<file path="config.mk">
export PLATFORM = ihp-sg13g2
export DESIGN_NAME = seq_detect_param_flat
export DESIGN_NICKNAME = d
export VERILOG_FILES = /design/src/rtl/seq_detect_pkg.sv /design/src/rtl/seq_detect_param_if.sv /design/src/rtl/seq_detect_param_sat_counter.sv /design/src/rtl/seq_detect_param.sv /design/src/flat_wrapper.sv
export SDC_FILE = /design/constraint.sdc
export NUM_CORES = 1
export LEC_CHECK = 0
export BUFFER_PORTS_ARGS = -buffer_cell sg13g2_buf_2
export CORE_ASPECT_RATIO = 0.8
export CORE_MARGIN = 22
export CORE_UTILIZATION = 50
export DETAILED_ROUTE_END_ITERATION = 16
export MAX_ROUTING_LAYER = Metal4
export PLACE_DENSITY = 0.79
export RECOVER_POWER = 100
export SKIP_LAST_GASP = 1
export SLEW_MARGIN = 20
export SYNTH_ARGS = -nofsm -noshare
export SYNTH_HDL_FRONTEND = slang
export SYNTH_HIERARCHICAL = 1
export SYNTH_SLANG_ARGS = --single-unit
export TNS_END_PERCENT = 30
</file>
<file path="constraint.sdc">
create_clock -name clk -period 2 [get_ports clk]
set_clock_uncertainty 0.1 [all_clocks]
set_input_delay 0.1 -clock clk [delete_from_list [all_inputs] [get_ports clk]]
set_output_delay 0.1 -clock clk [all_outputs]
set_load 0.005 [all_outputs]
</file>
<file path="src/rtl/seq_detect_pkg.sv">
// Shared constants, FSM state type and length clamp for the serial pattern detector.
package seq_detect_pkg;

  // Reset-time defaults for the 8-bit-window build.
  localparam int unsigned DEF_PAT_W   = 8;
  localparam logic [7:0]  DEF_PAT_8B  = 8'b0001_1011;
  localparam int unsigned DEF_LEN_8B  = 5;
  localparam bit          DEF_OVL_8B  = 1'b1;

  // FILL: collecting the first len bits; ARMED: window holds at least len valid bits.
  typedef enum logic {
    ST_FILL  = 1'b0,
    ST_ARMED = 1'b1
  } fill_st_e;

  // Lengths of 0 or 1 become 1; anything wider than the window becomes the window width.
  function automatic int unsigned clamp_len(input int unsigned len, input int unsigned pat_w);
    if (len < 2) begin
      return 1;
    end
    if (len > pat_w) begin
      return pat_w;
    end
    return len;
  endfunction

endpackage

</file>
<file path="src/rtl/seq_detect_param_if.sv">
// Serial data, configuration and result bundle of the pattern detector.
//   master: drives n/n_vld/cfg_*/cnt_clr, observes d/match_cnt/cur_len
//   slave : the detector
interface seq_detect_param_if #(
  parameter int unsigned PAT_W = 8,
  parameter int unsigned CNT_W = 8
);
  localparam int unsigned LEN_W = $clog2(PAT_W + 1);

  logic             n;
  logic             n_vld;
  logic             cfg_load;
  logic [PAT_W-1:0] cfg_pat;
  logic [LEN_W-1:0] cfg_len;
  logic             cfg_ovl;
  logic             cnt_clr;
  logic             d;
  logic [CNT_W-1:0] match_cnt;
  logic [LEN_W-1:0] cur_len;

  modport master (
    output n, n_vld, cfg_load, cfg_pat, cfg_len, cfg_ovl, cnt_clr,
    input  d, match_cnt, cur_len
  );

  modport slave (
    input  n, n_vld, cfg_load, cfg_pat, cfg_len, cfg_ovl, cnt_clr,
    output d, match_cnt, cur_len
  );

endinterface

</file>
<file path="src/rtl/seq_detect_param_sat_counter.sv">
// Saturating up-counter with synchronous clear.
//   clk, rst : clock, synchronous active-high reset
//   inc      : add one (held at all-ones once reached)
//   clr      : clear; clr together with inc loads 1
//   cnt      : registered count
module sat_counter #(
  parameter int unsigned W = 8
) (
  input  logic         clk,
  input  logic         rst,
  input  logic         inc,
  input  logic         clr,
  output logic [W-1:0] cnt
);

  logic [W-1:0] cnt_q;

  always_ff @(posedge clk) begin
    if (rst) begin
      cnt_q <= '0;
    end else if (clr) begin
      cnt_q <= inc ? W'(1) : '0;
    end else if (inc && (cnt_q != '1)) begin
      cnt_q <= cnt_q + W'(1);
    end
  end

  assign cnt = cnt_q;

endmodule

</file>
<file path="src/rtl/seq_detect_param.sv">
// Runtime-configurable serial pattern detector with Moore detect flag and match counter.
//   clk, rst : clock, synchronous active-high reset
//   bus      : slave side of seq_detect_param_if (serial data in, config, d/match_cnt/cur_len out)
module seq_detect_param
  import seq_detect_pkg::*;
#(
  parameter int unsigned      PAT_W   = 8,
  parameter int unsigned      CNT_W   = 8,
  parameter logic [PAT_W-1:0] DEF_PAT = PAT_W'(DEF_PAT_8B),
  parameter int unsigned      DEF_LEN = DEF_LEN_8B,
  parameter bit               DEF_OVL = DEF_OVL_8B
) (
  input logic              clk,
  input logic              rst,
  seq_detect_param_if.slave bus
);

  localparam int unsigned      LEN_W   = $clog2(PAT_W + 1);
  localparam logic [LEN_W-1:0] RST_LEN = LEN_W'(clamp_len(DEF_LEN, PAT_W));

  logic [PAT_W-1:0] pat_q;
  logic [LEN_W-1:0] len_q;
  logic             ovl_q;
  logic [PAT_W-1:0] win_q;
  logic [LEN_W-1:0] fill_q, fill_d;
  fill_st_e         st_q, st_d;
  logic             d_q, d_d;
  logic [CNT_W-1:0] cnt;

  logic [PAT_W-1:0] shifted_c;
  logic [PAT_W-1:0] mask_c;
  logic             full_c;
  logic             hit_c;

  // Window as it would look after taking in the current bit.
  assign shifted_c = {win_q[PAT_W-2:0], bus.n};

  // Low len_q bits set; computed one bit wider so len_q == PAT_W yields all ones.
  assign mask_c = PAT_W'(((PAT_W + 1)'(1) << len_q) - (PAT_W + 1)'(1));

  // Including the current bit, at least len_q bits have been collected.
  assign full_c = (st_q == ST_ARMED) || ((fill_q + LEN_W'(1)) == len_q);

  // A load in the same cycle discards the data bit, so it can never match.
  assign hit_c = bus.n_vld && !bus.cfg_load && full_c &&
                 (((shifted_c ^ pat_q) & mask_c) == '0);

  // Configuration registers.
  always_ff @(posedge clk) begin
    if (rst) begin
      pat_q <= DEF_PAT;
      len_q <= RST_LEN;
      ovl_q <= DEF_OVL;
    end else if (bus.cfg_load) begin
      pat_q <= bus.cfg_pat;
      len_q <= LEN_W'(clamp_len(32'(bus.cfg_len), PAT_W));
      ovl_q <= bus.cfg_ovl;
    end
  end

  // Sample window.
  always_ff @(posedge clk) begin
    if (rst) begin
      win_q <= '0;
    end else if (bus.cfg_load) begin
      win_q <= '0;
    end else if (bus.n_vld) begin
      win_q <= shifted_c;
    end
  end

  // Fill FSM and detect flag: state register.
  always_ff @(posedge clk) begin
    if (rst) begin
      st_q   <= ST_FILL;
      fill_q <= '0;
      d_q    <= 1'b0;
    end else begin
      st_q   <= st_d;
      fill_q <= fill_d;
      d_q    <= d_d;
    end
  end

  // Fill FSM and detect flag: next state.
  always_comb begin
    st_d   = st_q;
    fill_d = fill_q;
    d_d    = 1'b0;
    if (bus.cfg_load) begin
      st_d   = ST_FILL;
      fill_d = '0;
    end else if (bus.n_vld) begin
      if (hit_c) begin
        d_d = 1'b1;
        if (ovl_q) begin
          st_d   = ST_ARMED;
          fill_d = len_q;
        end else begin
          // Non-overlapping: the next match must be built from fresh bits.
          st_d   = ST_FILL;
          fill_d = '0;
        end
      end else if (full_c) begin
        st_d   = ST_ARMED;
        fill_d = len_q;
      end else begin
        fill_d = fill_q + LEN_W'(1);
      end
    end
  end

  sat_counter #(
    .W (CNT_W)
  ) u_cnt (
    .clk (clk),
    .rst (rst),
    .inc (hit_c),
    .clr (bus.cnt_clr),
    .cnt (cnt)
  );

  assign bus.d         = d_q;
  assign bus.match_cnt = cnt;
  assign bus.cur_len   = len_q;

endmodule

</file>
<file path="src/flat_wrapper.sv">
// flat-port wrapper written by rule: the top's interface ports become plain ports
module seq_detect_param_flat import seq_detect_pkg::*;
#(
  parameter int unsigned      PAT_W   = 8,
  parameter int unsigned      CNT_W   = 8,
  parameter logic [PAT_W-1:0] DEF_PAT = PAT_W'(DEF_PAT_8B),
  parameter int unsigned      DEF_LEN = DEF_LEN_8B,
  parameter bit               DEF_OVL = DEF_OVL_8B
)
  (clk, rst, bus_n, bus_n_vld, bus_cfg_load, bus_cfg_pat, bus_cfg_len, bus_cfg_ovl, bus_cnt_clr, bus_d, bus_match_cnt, bus_cur_len);
  seq_detect_param_if #(.PAT_W(PAT_W), .CNT_W(CNT_W)) bus_i ();
  input logic clk;
  input logic rst;
  input wire logic [$bits(bus_i.n)-1:0] bus_n;
  input wire logic [$bits(bus_i.n_vld)-1:0] bus_n_vld;
  input wire logic [$bits(bus_i.cfg_load)-1:0] bus_cfg_load;
  input wire logic [$bits(bus_i.cfg_pat)-1:0] bus_cfg_pat;
  input wire logic [$bits(bus_i.cfg_len)-1:0] bus_cfg_len;
  input wire logic [$bits(bus_i.cfg_ovl)-1:0] bus_cfg_ovl;
  input wire logic [$bits(bus_i.cnt_clr)-1:0] bus_cnt_clr;
  output wire logic [$bits(bus_i.d)-1:0] bus_d;
  output wire logic [$bits(bus_i.match_cnt)-1:0] bus_match_cnt;
  output wire logic [$bits(bus_i.cur_len)-1:0] bus_cur_len;
  assign bus_i.n = bus_n;
  assign bus_i.n_vld = bus_n_vld;
  assign bus_i.cfg_load = bus_cfg_load;
  assign bus_i.cfg_pat = bus_cfg_pat;
  assign bus_i.cfg_len = bus_cfg_len;
  assign bus_i.cfg_ovl = bus_cfg_ovl;
  assign bus_i.cnt_clr = bus_cnt_clr;
  assign bus_d = bus_i.d;
  assign bus_match_cnt = bus_i.match_cnt;
  assign bus_cur_len = bus_i.cur_len;
  seq_detect_param #(.PAT_W(PAT_W), .CNT_W(CNT_W), .DEF_PAT(DEF_PAT), .DEF_LEN(DEF_LEN), .DEF_OVL(DEF_OVL)) u_core (.clk(clk), .rst(rst), .bus(bus_i));
endmodule
</file>
# After elaboration in Yosys (flattened, before gate mapping)
# Cells that the tools add are included.
# totals
register_bits,34
memories,0
latchBits,0
elab_cells,52
input_bits,19
rom_bits,0
out_inout_bits,13
mem_bits_rw,0
# op_classes
n_lt_le_gt_ge,2
n_mux,21
n_shift,1
eq_ne,2
n_addsub,3
div_mod_pow,0
bitwise,3
n_reduce_logical,12
mul,0
# ops
cell,count
two-way mux 4 bit,6
two-way mux 8 bit,2
two-way mux 1 bit,13
"adder 8 x 1 -> 8 bit, second input constant",1
AND 8 bit,1
zero test 8 bit,1
"inequality test 8 bit, second input constant",1
"left shift 1 x 4 -> 8 bit, first input constant",1
"subtractor 8 x 2 -> 8 bit, second input constant",1
XOR 8 bit,1
"adder 4 x 1 -> 4 bit, second input constant",1
== test 4 bit,1
"greater-than comparator 4 bit, second input constant",1
logical AND 1 bit,4
"less-than comparator 4 x 2 -> 1 bit, second input constant",1
nonzero test 2 bit,2
OR reduction 3 bit,1
AND reduction 2 bit,1
OR reduction 2 bit,1
zero test 1 bit,1
logical OR 1 bit,1
NOT 1 bit,1

# Longest topological paths before layout
# Gate-level depths: netlist (run 1).
# logic_depth
ltp_word,9
ltp_mapped,10
mapped_depth_nobuf,8

# Cells and area by module
# Netlist (run 1), hierarchy kept.
# modules_own_cells
mod,seq_area_each_um2,cells_per_inst,instances,area_per_inst_um2
seq_detect_param,1273.7,174,1,2739.6
sat_counter,391.9,49,1,796.5

# Least setup slack after synthesis (run 1)
# Ideal clock, no wire load.
# synth_path
kind,flip-flop to flip-flop
start,"reg u_core.len_q[2], in the netlist u_core/bus.cur_len[2]"
end,"reg u_core.u_cnt.cnt_q[6], in the netlist u_core/u_cnt/cnt[6]"
path_buffers,1
required_ps,1782
synth_period_minus_slack_ps,1708
path_stages_with_launch,10
setup_slack_ps,292
setup_ps,118
arrival_time_ps,1491
path_cell_list,dfrbpq_1 -> xor2_1 -> mux2_1 -> o21ai_1 -> a21oi_2 -> nor2_2 -> and4_1 -> buf_8 -> nand3_1 -> mux2_1
# synth_via
elab_chain_len,7
word_cells_on_any_way,10
cone_classes,add/sub (1); eq/ne (1); shift (1); bitwise (1); reduce/logical (6)
# synth_lines
element,line_no,source
from (decl),seq_detect_param.sv:22,logic [LEN_W-1:0] len_q;
from (signal assigned),seq_detect_param.sv:56,"len_q <= LEN_W'(clamp_len(32'(bus.cfg_len), PAT_W));"
left shift 1 x 4 -> 8 bit,seq_detect_param.sv:39,assign mask_c = PAT_W'(((PAT_W + 1)'(1) << len_q) - (PAT_W + 1)'(1));
subtractor 8 x 2 -> 8 bit,seq_detect_param.sv:39,
AND 8 bit,seq_detect_param.sv:46,(((shifted_c ^ pat_q) & mask_c) == '0);
zero test 8 bit,seq_detect_param.sv:46,
logical AND 1 bit (*),seq_detect_param.sv:45,assign hit_c = bus.n_vld && !bus.cfg_load && full_c &&
named net u_core.hit_c,seq_detect_param.sv:33,logic hit_c;
logical AND 1 bit (*),seq_detect_param_sat_counter.sv:23,end else if (inc && (cnt_q != '1)) begin
nonzero test 2 bit (no line) (*),n/a,
to (signal assigned),seq_detect_param_sat_counter.sv:22,cnt_q <= inc ? W'(1) : '0;
to (signal assigned),seq_detect_param_sat_counter.sv:24,cnt_q <= cnt_q + W'(1);
to (decl),seq_detect_param_sat_counter.sv:16,logic [W-1:0] cnt_q;
# The timed path passes the listed nets; every way through them passes the cells marked *.
# A chain may end at the register's enable or synchronous reset.

# Final worst setup path (run 1)
# Ends and elaborated chain as after synthesis.

==> metrics list, run 1 <==
- Global routing finished with a remaining overflow of 0.
- Clock buffers created by TritonCTS: 9
- Post-synthesis instance area: 3540 um^2
- Core area: 6720 um^2
- Synthesis produced 223 cells.
* Tap Count: 0
- Worst reg-to-reg path cell count: 8
- CTS saw 34 sinks.
- Deepest level of the CTS H-tree: 3
* Drt via density: 5.49
- Dominant register cell in the synthesized netlist: dfrbpq_1
- The tool flagged a number of max-cap violations equal to 0.
- For the pin with the worst max-slew slack, the measured transition is 0.209 ns.
- Violation count after the first detailed-route iteration: 112
- Total cell area at the placement stage: 4040 um^2
- The initial antenna violation count is 0.
- STA classifies the critical path endpoint as a flip-flop.
- In this run the worst path has a maximum fanout of 8.
- The detailed router put a total of 3380 um of wire on Metal2.
* Number of inserted diodes: 0
- In the final layout, the share of cells above drive strength 1 is 0.102.
- For this design the ratio of total power to cell area is 322 nW/um^2.
- In this design, the stage delay of the slowest critical-path cell is 0.28 ns.
- Result of the run: finished clean
* Postcts setup bufs: 0
* Antenna violation net count after detailed routing: 0
- The floorplan has 19 rows.
- Clock transition time at the flip-flop clock pins of the worst setup and hold paths: 0.04 ns
- Arrival time of data at the critical path endpoint: 1.89 ns
- Of the total synthesized cell area, the portion taken by AND, OR, NAND and NOR gates is 0.233.
* Nets: 330
* Overall global routing resource usage: 0.0844
- The most numerous cell type found on the critical path is mux2_1.
* Multiplexer fraction of the synthesized cell area: 0.0410
- Length of routed Metal3 wiring: 3160 um
- Overall die height: 119 um
- Combinational family with the most area after synthesis: simple AND/OR/NAND/NOR gates
- Post-detail-place hpwl: 5160 um
- For this run, the share of the core covered by cells in the final layout is 0.648.
- Sequential cell area fraction in the yosys report: 0.471
* Routed wl Metal4: 132 um
* Initial Utilization: 0.526
- Number of global-route vias before repair: 1811
- Number of detailed-route iterations in the first pass: 4
- Sequence of cells on the critical path: xor2_1 -> mux2_1 -> o21ai_1 -> a21oi_2 -> nor2_2 -> and4_1 -> nand3_1 -> mux2_1
- Synthesized area divided by synthesized cell count: 15.9 um^2
- After detailed routing, the number of remaining DRC violations is 0.
- The min-delay analysis places its worst path in the category primary input to flip-flop.
* Detailed-route via count: 1728
* Hold violation total from the final report: 0
- Number of input and output port buffers inserted: 31
- From synthesis to final layout, the design area changed by 23.1%.
- The worst hold path passes through 3 cells.
- The smallest clock period supported by the final layout is computed as 1.88 ns.
- Area of the die: 16500 um^2
- Max clock buf depth: 2
* Wire length of the first global-routing pass: 10900 um
- For the worst-skew pair, the clock arrives at the later sink with an insertion delay of 0.23 ns.
- Based on the critical path, the design can be clocked at up to 0.532 GHz.
- After layout, the design draws a total of 1400 uW.
- The critical path is of the flip-flop to flip-flop type.
* Max-fanout violation count: 0
* Warnings, synthesis: 5
* Aggregate routed wire length: 6670 um
- The netlist uses 34 different library cells.
- Hold slack: 0.0173 ns
- At the worst endpoint, the required time is 2.01 ns.
- Of the total synthesized cell area, the portion taken by XOR and XNOR cells is 0.0534.
- Setup total negative slack on the finished layout was measured at 0 ns.
- Seq cells post-synth: 34
- Setup repair after global routing left no endpoint under its margin.
- Leakage: 0.167 uW
* Slew Limit Headroom: 0.917
* Clock tree root buffer cell: buf_4
- After routing the design area is 4350 um^2.
- On the critical path, the stage with the largest delay is an instance of and4_1.
- Largest net degree at the start of global routing: 9
* TritonCTS clock tree: built
* Startpoint type of the worst setup path: flip-flop
- The critical path runs through a total of 8 cells.
* Part of the cycle the worst path needs: 0.940
- Across the VDD grid, the largest voltage drop is 2.86 mV.
- Setup violators final: 0
- Post-DR wirelength/cell: 21.2 um
- Top cell family by delay on the critical path: simple AND/OR/NAND/NOR gates
* Max-slew violation count: 0
- The share of the synthesized area in compound gates (AO/OA/AOI/OAI) is 0.156.
- Routability congestion estimate: 0.651
- The critical path contains buffers and inverters numbering 0 combined.
- Die outline width: 138 um
- Post-CTS repair changed the size of 0 cells.
- In this run the count of I/O pins placed on the die edge is 32.
[metrics by stage]
step / cells / setup slack [ns]
2_1_floorplan: 255 / 0.292
3_3_place_gp: 289 / 0.265
3_5_place_dp: 289 / 0.181
4_1_cts: 315 / 0.139
5_1_grt: 315 / 0.0198
6_report: 315 / 0.119
[placed cells by master (no fill, tap or decap), drive strengths merged, types with 9 or more instances in the layout]
cell type and count:
a21oi 28, buf 53, dfrbpq 34, dlygate4sd3 11, inv 14, nand2 26, nand2b 12, nor2 10
o21ai 18, or2 9, tiehi 34
[layer usage]
layer / track usage / part of all wire
Metal2: 0.142 / 0.51
Metal3: 0.104 / 0.47
Metal4: 0 / 0.020
Metal5: - / 0
[sequential cells by signal (all words and copies together), names as in the netlist]
| name | flops |
|---|---|
| u_core/ovl_q | 1 |
| u_core/win_q | 7 |
| u_core/bus.cur_len | 4 |
| u_core/st_q | 1 |
| u_core/pat_q | 8 |
| u_core/bus.d | 1 |
| u_core/u_cnt/cnt | 8 |
| u_core/fill_q | 4 |
[where the power goes]
part / total, uW / switching (uW) / internal, uW
Sequential: 941 / 13.6 / 928
Combinational: 121 / 61.3 / 59.9
Clock: 339 / 165 / 174
Total: 1400 / 240 / 1160
[tightest hold or removal path, cell delays in order]
cell and delay (ns):
buf_2 0.10, nand2_1 0.05, a21oi_1 0.05
[layout make-up]
type | instances | area, um^2
multi-input combinational | 169 | 1700
clock buffer | 9 | 131
inverter | 8 | 43.5
fill | 356 | 2370
clock inverter | 6 | 32.7
timing repair buffer | 55 | 530
sequential | 34 | 1670
tie | 34 | 247
[path summary, 6_finish.rpt]
path                                                    startpoint                                 end  slack [ns]
worst max-delay path            u_core/bus.cur_len[2]$_SDFFE_PP1P_    u_core/u_cnt/cnt[6]$_SDFFE_PP0P_        0.12
worst min-delay path                                  bus_cfg_load  u_core/bus.cur_len[3]$_SDFFE_PP0P_        0.02
worst max register to register  u_core/bus.cur_len[2]$_SDFFE_PP1P_    u_core/u_cnt/cnt[6]$_SDFFE_PP0P_        0.12
worst min register to register        u_core/win_q[6]$_SDFFE_PP0P_        u_core/win_q[6]$_SDFFE_PP0P_        0.22
[synth_stat cells (4+ instances only)]
cell      instances  area share
dfrbpq_1         34        0.47
a21oi_1          26       0.067
nand2_1          26       0.053
o21ai_1          18       0.046
nand2b_1         11       0.028
nor2_1            9       0.018
inv_1             8       0.012
mux2_1            8       0.041
nor3_1            8       0.021
or2_1             8       0.021
xor2_1            8       0.033
buf_1             7       0.014
nand3_1           6       0.015
nor2b_1           6       0.015
xnor2_1           5       0.021
a21o_1            4       0.014
a22oi_1           4       0.012
nand4_1           4       0.012
[what timing repair did]
item / CTS / global route
hold buffers: 11 / 0
hold endpoints to repair: 11 / 0
endpoints found under the setup margin: 0 / 0
[cell families (layout without fill, tap and decap cells)]
| kind of cell | count (synthesis) | in the layout |
|---|---|---|
| other | 2 | 34 |
| multiplexers | 8 | 8 |
| buffers and inverters | 18 | 78 |
| AO/OA/AOI/OAI | 56 | 56 |
| AND/OR/NAND/NOR | 92 | 92 |
| flip-flops | 34 | 34 |
| XOR/XNOR | 13 | 13 |
Note: power is estimated with default switching activity, not from simulation.
==> inputs of run 2 (changes only) <==
Clock period 2 ns to 1.8 ns, I/O delays scaled along.
==> run 2 against run 1 <==
  * Non-clock buffer count rose by 8
  * Critical path type unchanged
  * Worst setup slack got worse by 0.043 ns
  * Die area did not move
  * Clock power rose by 12%
  * First-iteration DRC count fell by 5.4%
  * Count of clock-buffer cells in the layout did not move
  * Routed wire length rose by 4.5%
  * Worst hold slack got worse by 0.0056 ns
  * Sequential share of layout area fell by 0.66 points
==> metrics list, run 2 (synthesized netlist as in run 1, its figures left out) <==
- The run finished with clean final reports.
* Wire length of the first global-routing pass: 11300 um (+3.2%)
- The count of nets after finishing came to 338 (+2.4%).
- The maximum VDD drop came to 2.31 mV (-19%).
- By startpoint and endpoint, the worst setup path is classified as flip-flop to flip-flop.
* Boundary pin count: 32 (unchanged)
* Start point of the worst hold path: bus_cfg_pat[1]
- TritonCTS built the clock tree.
- Area of the die: 16500 um^2 (unchanged)
- Leaving out fill and tap cells, the most frequent cell in the layout is buf_1.
- Number of instances on the worst hold path: 3 (unchanged)
- The CTS H-tree depth came to 3 (unchanged).
- Largest net degree at the start of global routing: 9 (unchanged)
* Overall global routing resource usage: 0.0868 (+0.00232)
- RSZ-0062 raised after global routing: false
- The detailed placer's ending HPWL came to 5260 um (+1.9%).
- Detailed-route DRC error count: 0 (unchanged)
- Slew Limit Headroom: 0.916 (about the same)
* Sum Neg Setup Slack: 0 ns (unchanged)
- Clock tree root buffer cell: buf_4
- Hold violation total from the final report: 0 (unchanged)
- The horizontal extent of the die came to 138 um (unchanged).
- The initial antenna violation count came to 0 (unchanged).
- Violation count after the first detailed-route iteration: 106 (-5.4%)
* Max-fanout violation count: 0 (unchanged)
- The number of maximum-capacitance constraint violations was 0 (unchanged).
- The count of endpoints failing setup in the final report was 0 (unchanged).
- Overall die height: 119 um (unchanged)
- The achievable clock frequency is 0.580 GHz (+9.1%).
- The data arrival time of the critical path came to 1.72 ns (-0.17 ns).
- Max-slew violation count: 0 (unchanged)
- The worst setup path is captured at a flip-flop.
- Detailed-route via count: 1814 (+5.0%)
* Post-DR wirelength/cell: 21.6 um (+1.9%)
* R2r startpoint: u_core/fill_q[2]$_SDFFE_PP0P_
- The endpoint identified for the worst register-to-register timing path is u_core/u_cnt/cnt[7]$_SDFFE_PP0P_.
- Crit path buf inv count: 0 (unchanged)
- The leakage power of the design came to 0.164 uW (-1.3%).
* Top cell family by delay on the critical path: simple AND/OR/NAND/NOR gates
- Most frequent cells in the layout: buf_1 (36), dfrbpq_1 (34), tiehi (34)
- The actual slew at the worst max-slew pin came to 0.210 ns (+0.00128 ns).
- Aggregate routed wire length: 6970 um (+4.5%)
* Clock buffers created by TritonCTS: 9 (unchanged)
- Worst reg-to-reg setup slack: 0.08 ns (-0.04 ns)
- The tightest min-delay check is of the primary input to flip-flop type.
- The insertion delay of the later-clocked pin in the worst-skew pair was 0.23 ns (about the same).
* Clock sink count: 34 (unchanged)
* Drt via density: 5.62 (+2.4%)
* Number of detailed-route iterations in the first pass: 4 (unchanged)
- The delay of the slowest critical-path stage was 0.25 ns (-0.03 ns).
- Part of the cycle the worst path needs: 0.958 (+0.0170)
- The number of well taps is 0 (unchanged).
- Total power: 1570 uW (+12%)
- The area of the core is 6720 um^2 (unchanged).
- The worst endpoint required time was 1.80 ns (-0.21 ns).
- For hold timing, the worst endpoint is u_core/pat_q[1]$_SDFFE_PP1P_.
* Routability congestion estimate: 0.652 (+0.15%)
- The leftover overflow at the end of global routing came to 0 (unchanged).
- The minimum clock period after layout is 1.72 ns (-0.157 ns).
- The slowest stage of the critical path belongs to the cell and4_1.
- The number of placement rows was 19 (unchanged).
- The number of global-route vias before repair was 1856 (+2.5%).
* Max clock buf depth: 2 (unchanged)
- The post-detailed-route count of antenna-violating nets is 0 (unchanged).
* Hold slack: 0.0118 ns (-0.00559 ns)
* Layout cell share with drive strength beyond 1: 0.0929 (-0.00871)
* Number of input and output port buffers inserted: 31 (unchanged)
- Initial Utilization: 0.526 (unchanged)
- Startpoint type of the worst setup path: flip-flop
- Number of inserted diodes: 0 (unchanged)
- Worst reg-to-reg path cell count: 8 (unchanged)
- Clock transition time at the flip-flop clock pins of the worst setup and hold paths: 0.04 ns (about the same)
* Power per unit of standard cell area: 354 nW/um^2 (+9.8%)
- The signal on the critical path passes through xor2_1 -> mux2_1 -> o21ai_1 -> a21oi_2 -> nor2_2 -> and4_1 -> nand4_1 -> a21oi_1.
* Layout-stage area growth over the synthesis result: 25.2%
* Maximum fanout encountered on the critical timing path: 6 (-2)
==> run 2: changes by cell type in the layout (fill, tap and decap cells not counted), sizes merged <==
cell	change
dlygate4sd3	+2
buf	+6
==> run 2: final cells by class <==
cell class	instances	area, um^2
Fill cell	344	2290
Multi-Input combinational cell	169	1710
Sequential cell	34	1670
Timing Repair Buffer	63	601
Tie cell	34	247
Clock buffer	9	131
Inverter	8	43.5
Clock inverter	6	32.7
==> run 2: tightest hold or removal path: cells and delay by family <==
family / cells / cell delay [ns]
muxes: 1 / 0.08
and+or+nand+nor: 1 / 0.06
buffers and inverters: 1 / 0.05
==> run 2: timing repair <==
action | 4_1_cts | 5_1_grt
setup buffers | 0 | 2
resized for setup | 0 | 1
hold buffers | 13 | 0
endpoints found under the hold margin | 10 | 0
setup endpoints to repair | 0 | 4
==> run 2: where the power goes <==
group | total, uW | internal [uW] | switching, uW
Combinational | 141 | 70.0 | 71.2
Clock | 381 | 193 | 188
Sequential | 1040 | 1030 | 13.7
==> run 2: through the flow <==
| stage | utilization | cell area, um^2 | setup slack [ns] | instances |
|---|---|---|---|---|
| global placement | 0.605 | 4070 | 0.173 | 293 |
| floorplan | - | 3770 | 0.0917 | 255 |
| CTS | 0.661 | 4450 | 0.0846 | 321 |
| global route | 0.659 | 4430 | 0.00665 | 323 |
| detailed placement | 0.605 | 4070 | 0.0964 | 293 |
| finish | 0.659 | 4430 | 0.0765 | 323 |
==> run 2: per-layer routing <==
metal / vias to the layer above / GRT usage / wire length [um]
Metal5: - / - / 0
Metal4: 0 / 0 / 160
Metal3: 48 / 0.0981 / 3200
Metal2: 809 / 0.158 / 3610
Metal1: 957 / - / -
==> run 2: worst max-delay path by stage <==
stage,from,endpoint,depth (start not counted)
after floorplan,u_core/bus.cur_len[2]$_SDFFE_PP1P_,u_core/u_cnt/cnt[6]$_SDFFE_PP0P_,9
after global placement,u_core/fill_q[2]$_SDFFE_PP0P_,u_core/u_cnt/cnt[3]$_SDFFE_PP0P_,9
after detailed placement,u_core/fill_q[2]$_SDFFE_PP0P_,u_core/u_cnt/cnt[4]$_SDFFE_PP0P_,9
after CTS,u_core/fill_q[2]$_SDFFE_PP0P_,u_core/u_cnt/cnt[4]$_SDFFE_PP0P_,9
after global routing,u_core/fill_q[2]$_SDFFE_PP0P_,u_core/u_cnt/cnt[7]$_SDFFE_PP0P_,8
final,u_core/fill_q[2]$_SDFFE_PP0P_,u_core/u_cnt/cnt[7]$_SDFFE_PP0P_,8
==> inputs of run 3 (changes only) <==
Settings changed: REMOVE_ABC_BUFFERS set to 1.
Clock period 1.8 ns to 1.61 ns, I/O delays scaled along.
==> run 3 against run 2 <==
  * Routed wire length increased by 8.4%
  * Non-clock buffer count increased by 21
  * Worst hold slack improved by 0.0090 ns
  * Clock power increased by 12%
  * Core utilization increased by 3.6 points
==> metrics list, run 3 (synthesized netlist as in run 1, its figures left out) <==
* Worst reg-to-reg path cell count: 11 (+3)
- Setup violators final: 0 (unchanged)
* Number of inserted diodes: 0 (unchanged)
* Boundary pin count: 32 (unchanged)
* Switching Fraction: 0.176 (+0.00149)
* Detailed-route DRC error count: 0 (unchanged)
* Number of detailed-route iterations in the first pass: 4 (unchanged)
* Top cell family by delay on the critical path: simple AND/OR/NAND/NOR gates
- The max-fanout violation count was 0 (unchanged).
- Part of the cycle the worst path needs: 0.996 (+0.0388)
- Timing endpoint of the critical path: u_core/u_cnt/cnt[4]$_SDFFE_PP0P_
- The data arrival time of the critical path is 1.61 ns (-0.11 ns).
- The effective utilization at floorplan is 0.526 (unchanged).
- The count of nets after finishing came to 359 (+6.2%).
* Clock Power Share: 0.241 (-0.002)
- The worst endpoint required time is 1.61 ns (-0.19 ns).
- Relative to the synthesized area, the layout overhead comes to 32.0%.
* CP endpoint kind: flip-flop
- Largest net degree at the start of global routing: 9 (unchanged)
- Walking the worst path, the cells encountered are buf_2 -> or2_1 -> a22oi_1 -> a21oi_1 -> nand2b_2 -> nor2_2 -> buf_4 -> nand4_1 -> buf_2 -> nor3_1 -> nor3_1.
- Std-Cell Rows: 19 (unchanged)
- The number of vias after detailed routing came to 1871 (+3.1%).
- The worst hold path belongs to the class primary input to flip-flop.
- Number of antenna violations at the first check in global routing: 0 (unchanged)
* R2r startpoint: u_core/bus.cur_len[1]$_SDFFE_PP0P_
- The worst register-to-register path ends at u_core/u_cnt/cnt[4]$_SDFFE_PP0P_.
- Post-detail-place hpwl: 5310 um (+0.96%)
- The post-layout instance count excluding filler cells was 344 (+6.5%).
- The mean routed wirelength per cell is 22.0 um (+1.8%).
* Remaining global-route overflow: 0 (unchanged)
- The worst setup slack for register-to-register paths came to 0.006 ns (-0.07 ns).
- Period minus WS final: 1.60 ns (-0.119 ns)
* Number of global-route vias before repair: 1891 (+1.9%)
- Antenna violation net count after detailed routing: 0 (unchanged)
- The total power after layout is 1770 uW (+13%).
- The number of well taps was 0 (unchanged).
* Most frequent cells in the layout: buf_1 (39), tiehi (34), dfrbpq_1 (31)
- Total placed cells including tap cells: 296 (+1.0%)
- The maximum VDD drop came to 3.62 mV (+57%).
- Leakage: 0.149 uW (-9.5%)
* MaxCap Viol Count: 0 (unchanged)
- Pint: 1460 uW (+13%)
- Layout filler cell count: 346 (+0.58%)
* Slew at the pin closest to its max-slew limit: 0.205 ns (-0.00459 ns)
* Class of the most critical setup path: flip-flop to flip-flop
- The area of the core came to 6720 um^2 (unchanged).
* Startpoint type of the worst setup path: flip-flop
- The flow ran to the end, and the final reports show no timing, DRC or antenna violations.
- Overall die height: 119 um (unchanged)
- The final hold violation count was 0 (unchanged).
- The insertion delay of the later-clocked pin in the worst-skew pair came to 0.23 ns (about the same).
* Commonest non-fill, non-tap cell in the layout: buf_1
* Max clock buf depth: 2 (unchanged)
- Setup repair after global routing could not meet its margin everywhere.
* Power per unit of standard cell area: 380 nW/um^2 (+7.4%)
- The final weighted congestion in routability-driven placement is 0.637 (-2.4%).
- The CTS H-tree depth was 3 (unchanged).
- Overall global routing resource usage: 0.0907 (+0.00396)
- Clock sink count: 34 (unchanged)
- Violation count after the first detailed-route iteration: 122 (+15%)
* Hold slack: 0.0207 ns (+0.00898 ns)
- The overall die area is 16500 um^2 (unchanged).
- Layout cell share with drive strength beyond 1: 0.140 (+0.0467)
- The worst-case headroom to the max-slew limit was 0.918 (+0.00183).
- TritonCTS clock tree: built
- The CTS buffer count came to 9 (unchanged).
- The achievable clock frequency was 0.623 GHz (+7.4%).
- Maximum fanout encountered on the critical timing path: 8 (+2)
* Wire length of the first global-routing pass: 11700 um (+3.8%)
* Crit path buf inv count: 3 (+3)
- First element of the critical path: u_core/bus.cur_len[1]$_SDFFE_PP0P_
* Max-slew violation count: 0 (unchanged)
* Count of cell instances traversed by the critical path: 11 (+3)
- The number of vias per cell after detailed routing was 5.44 (-3.2%).
- The delay of the slowest critical-path stage was 0.22 ns (-0.03 ns).
* Clock tree root buffer cell: buf_4
* Slowest CP cell: dfrbpq_2
* Logic pwr share: 0.100 (+0.010)
- The number of port buffers is 31 (unchanged).
* Final core utilization: 0.694 (+0.0356)
- The clock transition time at the flip-flop clock pins of the worst setup and hold paths is 0.04 ns (about the same).
- Net switching power: 311 uW (+14%)
- The sequential fraction of design power is 0.659 (-0.008).
- Die outline width: 138 um (unchanged)
- Aggregate routed wire length: 7560 um (+8.4%)
[run 3: power groups by stage]
stage,Sequential (uW),Clock [uW],Combinational [uW]
CTS,1170,441,163
detailed placement,1180,0,138
floorplan,1180,0,76.6
global placement,1180,0,136
finish,1170,427,177
global route,1170,478,195
[run 3: tightest hold or removal path, stage by stage]
cell and delay [ns]:
buf_2 0.06, nand2_1 0.04, o21ai_1 0.04, or2_1 0.06
[run 3: cell type report]
type / instances / area [um^2] / area share
clock inverters: 6 / 32.7 / 0.00700
repair buffers: 84 / 827 / 0.177
inverters: 8 / 43.5 / 0.00933
tie cells: 34 / 247 / 0.0529
multi-input cells: 169 / 1720 / 0.368
clock buffers: 9 / 131 / 0.0280
flip-flops and latches: 34 / 1670 / 0.358
[run 3: how the worst min path moves through the flow]
stage | from | cells past startpoint | slack, ns | to
5_1_grt | bus_cfg_ovl | 4 | 0.02 | u_core/ovl_q$_SDFFE_PP1P_
3_5_place_dp | bus_cfg_len[3] | 3 | 0.16 | u_core/bus.cur_len[3]$_SDFFE_PP0P_
3_3_place_gp | bus_cfg_pat[2] | 3 | 0.15 | u_core/pat_q[2]$_SDFFE_PP0P_
2_1_floorplan | rst | 1 | 0.03 | u_core/bus.cur_len[3]$_SDFFE_PP0P_
6_report | bus_cfg_ovl | 4 | 0.02 | u_core/ovl_q$_SDFFE_PP1P_
4_1_cts | bus_cfg_pat[1] | 3 | 0.0001 | u_core/pat_q[1]$_SDFFE_PP1P_
[run 3: metal layers]
metal | vias up | wire (um) | GRT usage
Metal5 | - | 0 | -
Metal4 | 0 | 405 | 0
Metal3 | 55 | 3270 | 0.102
Metal2 | 819 | 3880 | 0.167
Metal1 | 997 | - | -
[run 3: timing repair]
item                                    CTS  global route
endpoints found under the setup margin    4             7
pin swaps                                 1             4
hold buffers                             17             1
gates resized for setup                   1             6
endpoints found under the hold margin    14             1
setup buffers                             2            13
[run 3: through the flow]
stage	cell area [um^2]	worst slack, ns	setup TNS, ns
after global routing	4670	-0.109	-0.505
after floorplan	3670	-0.0764	-0.158
after global placement	4100	0.0577	0
final	4670	0.00593	0
after detailed placement	4100	-0.0113	-0.0113
after CTS	4550	-0.0150	-0.0150
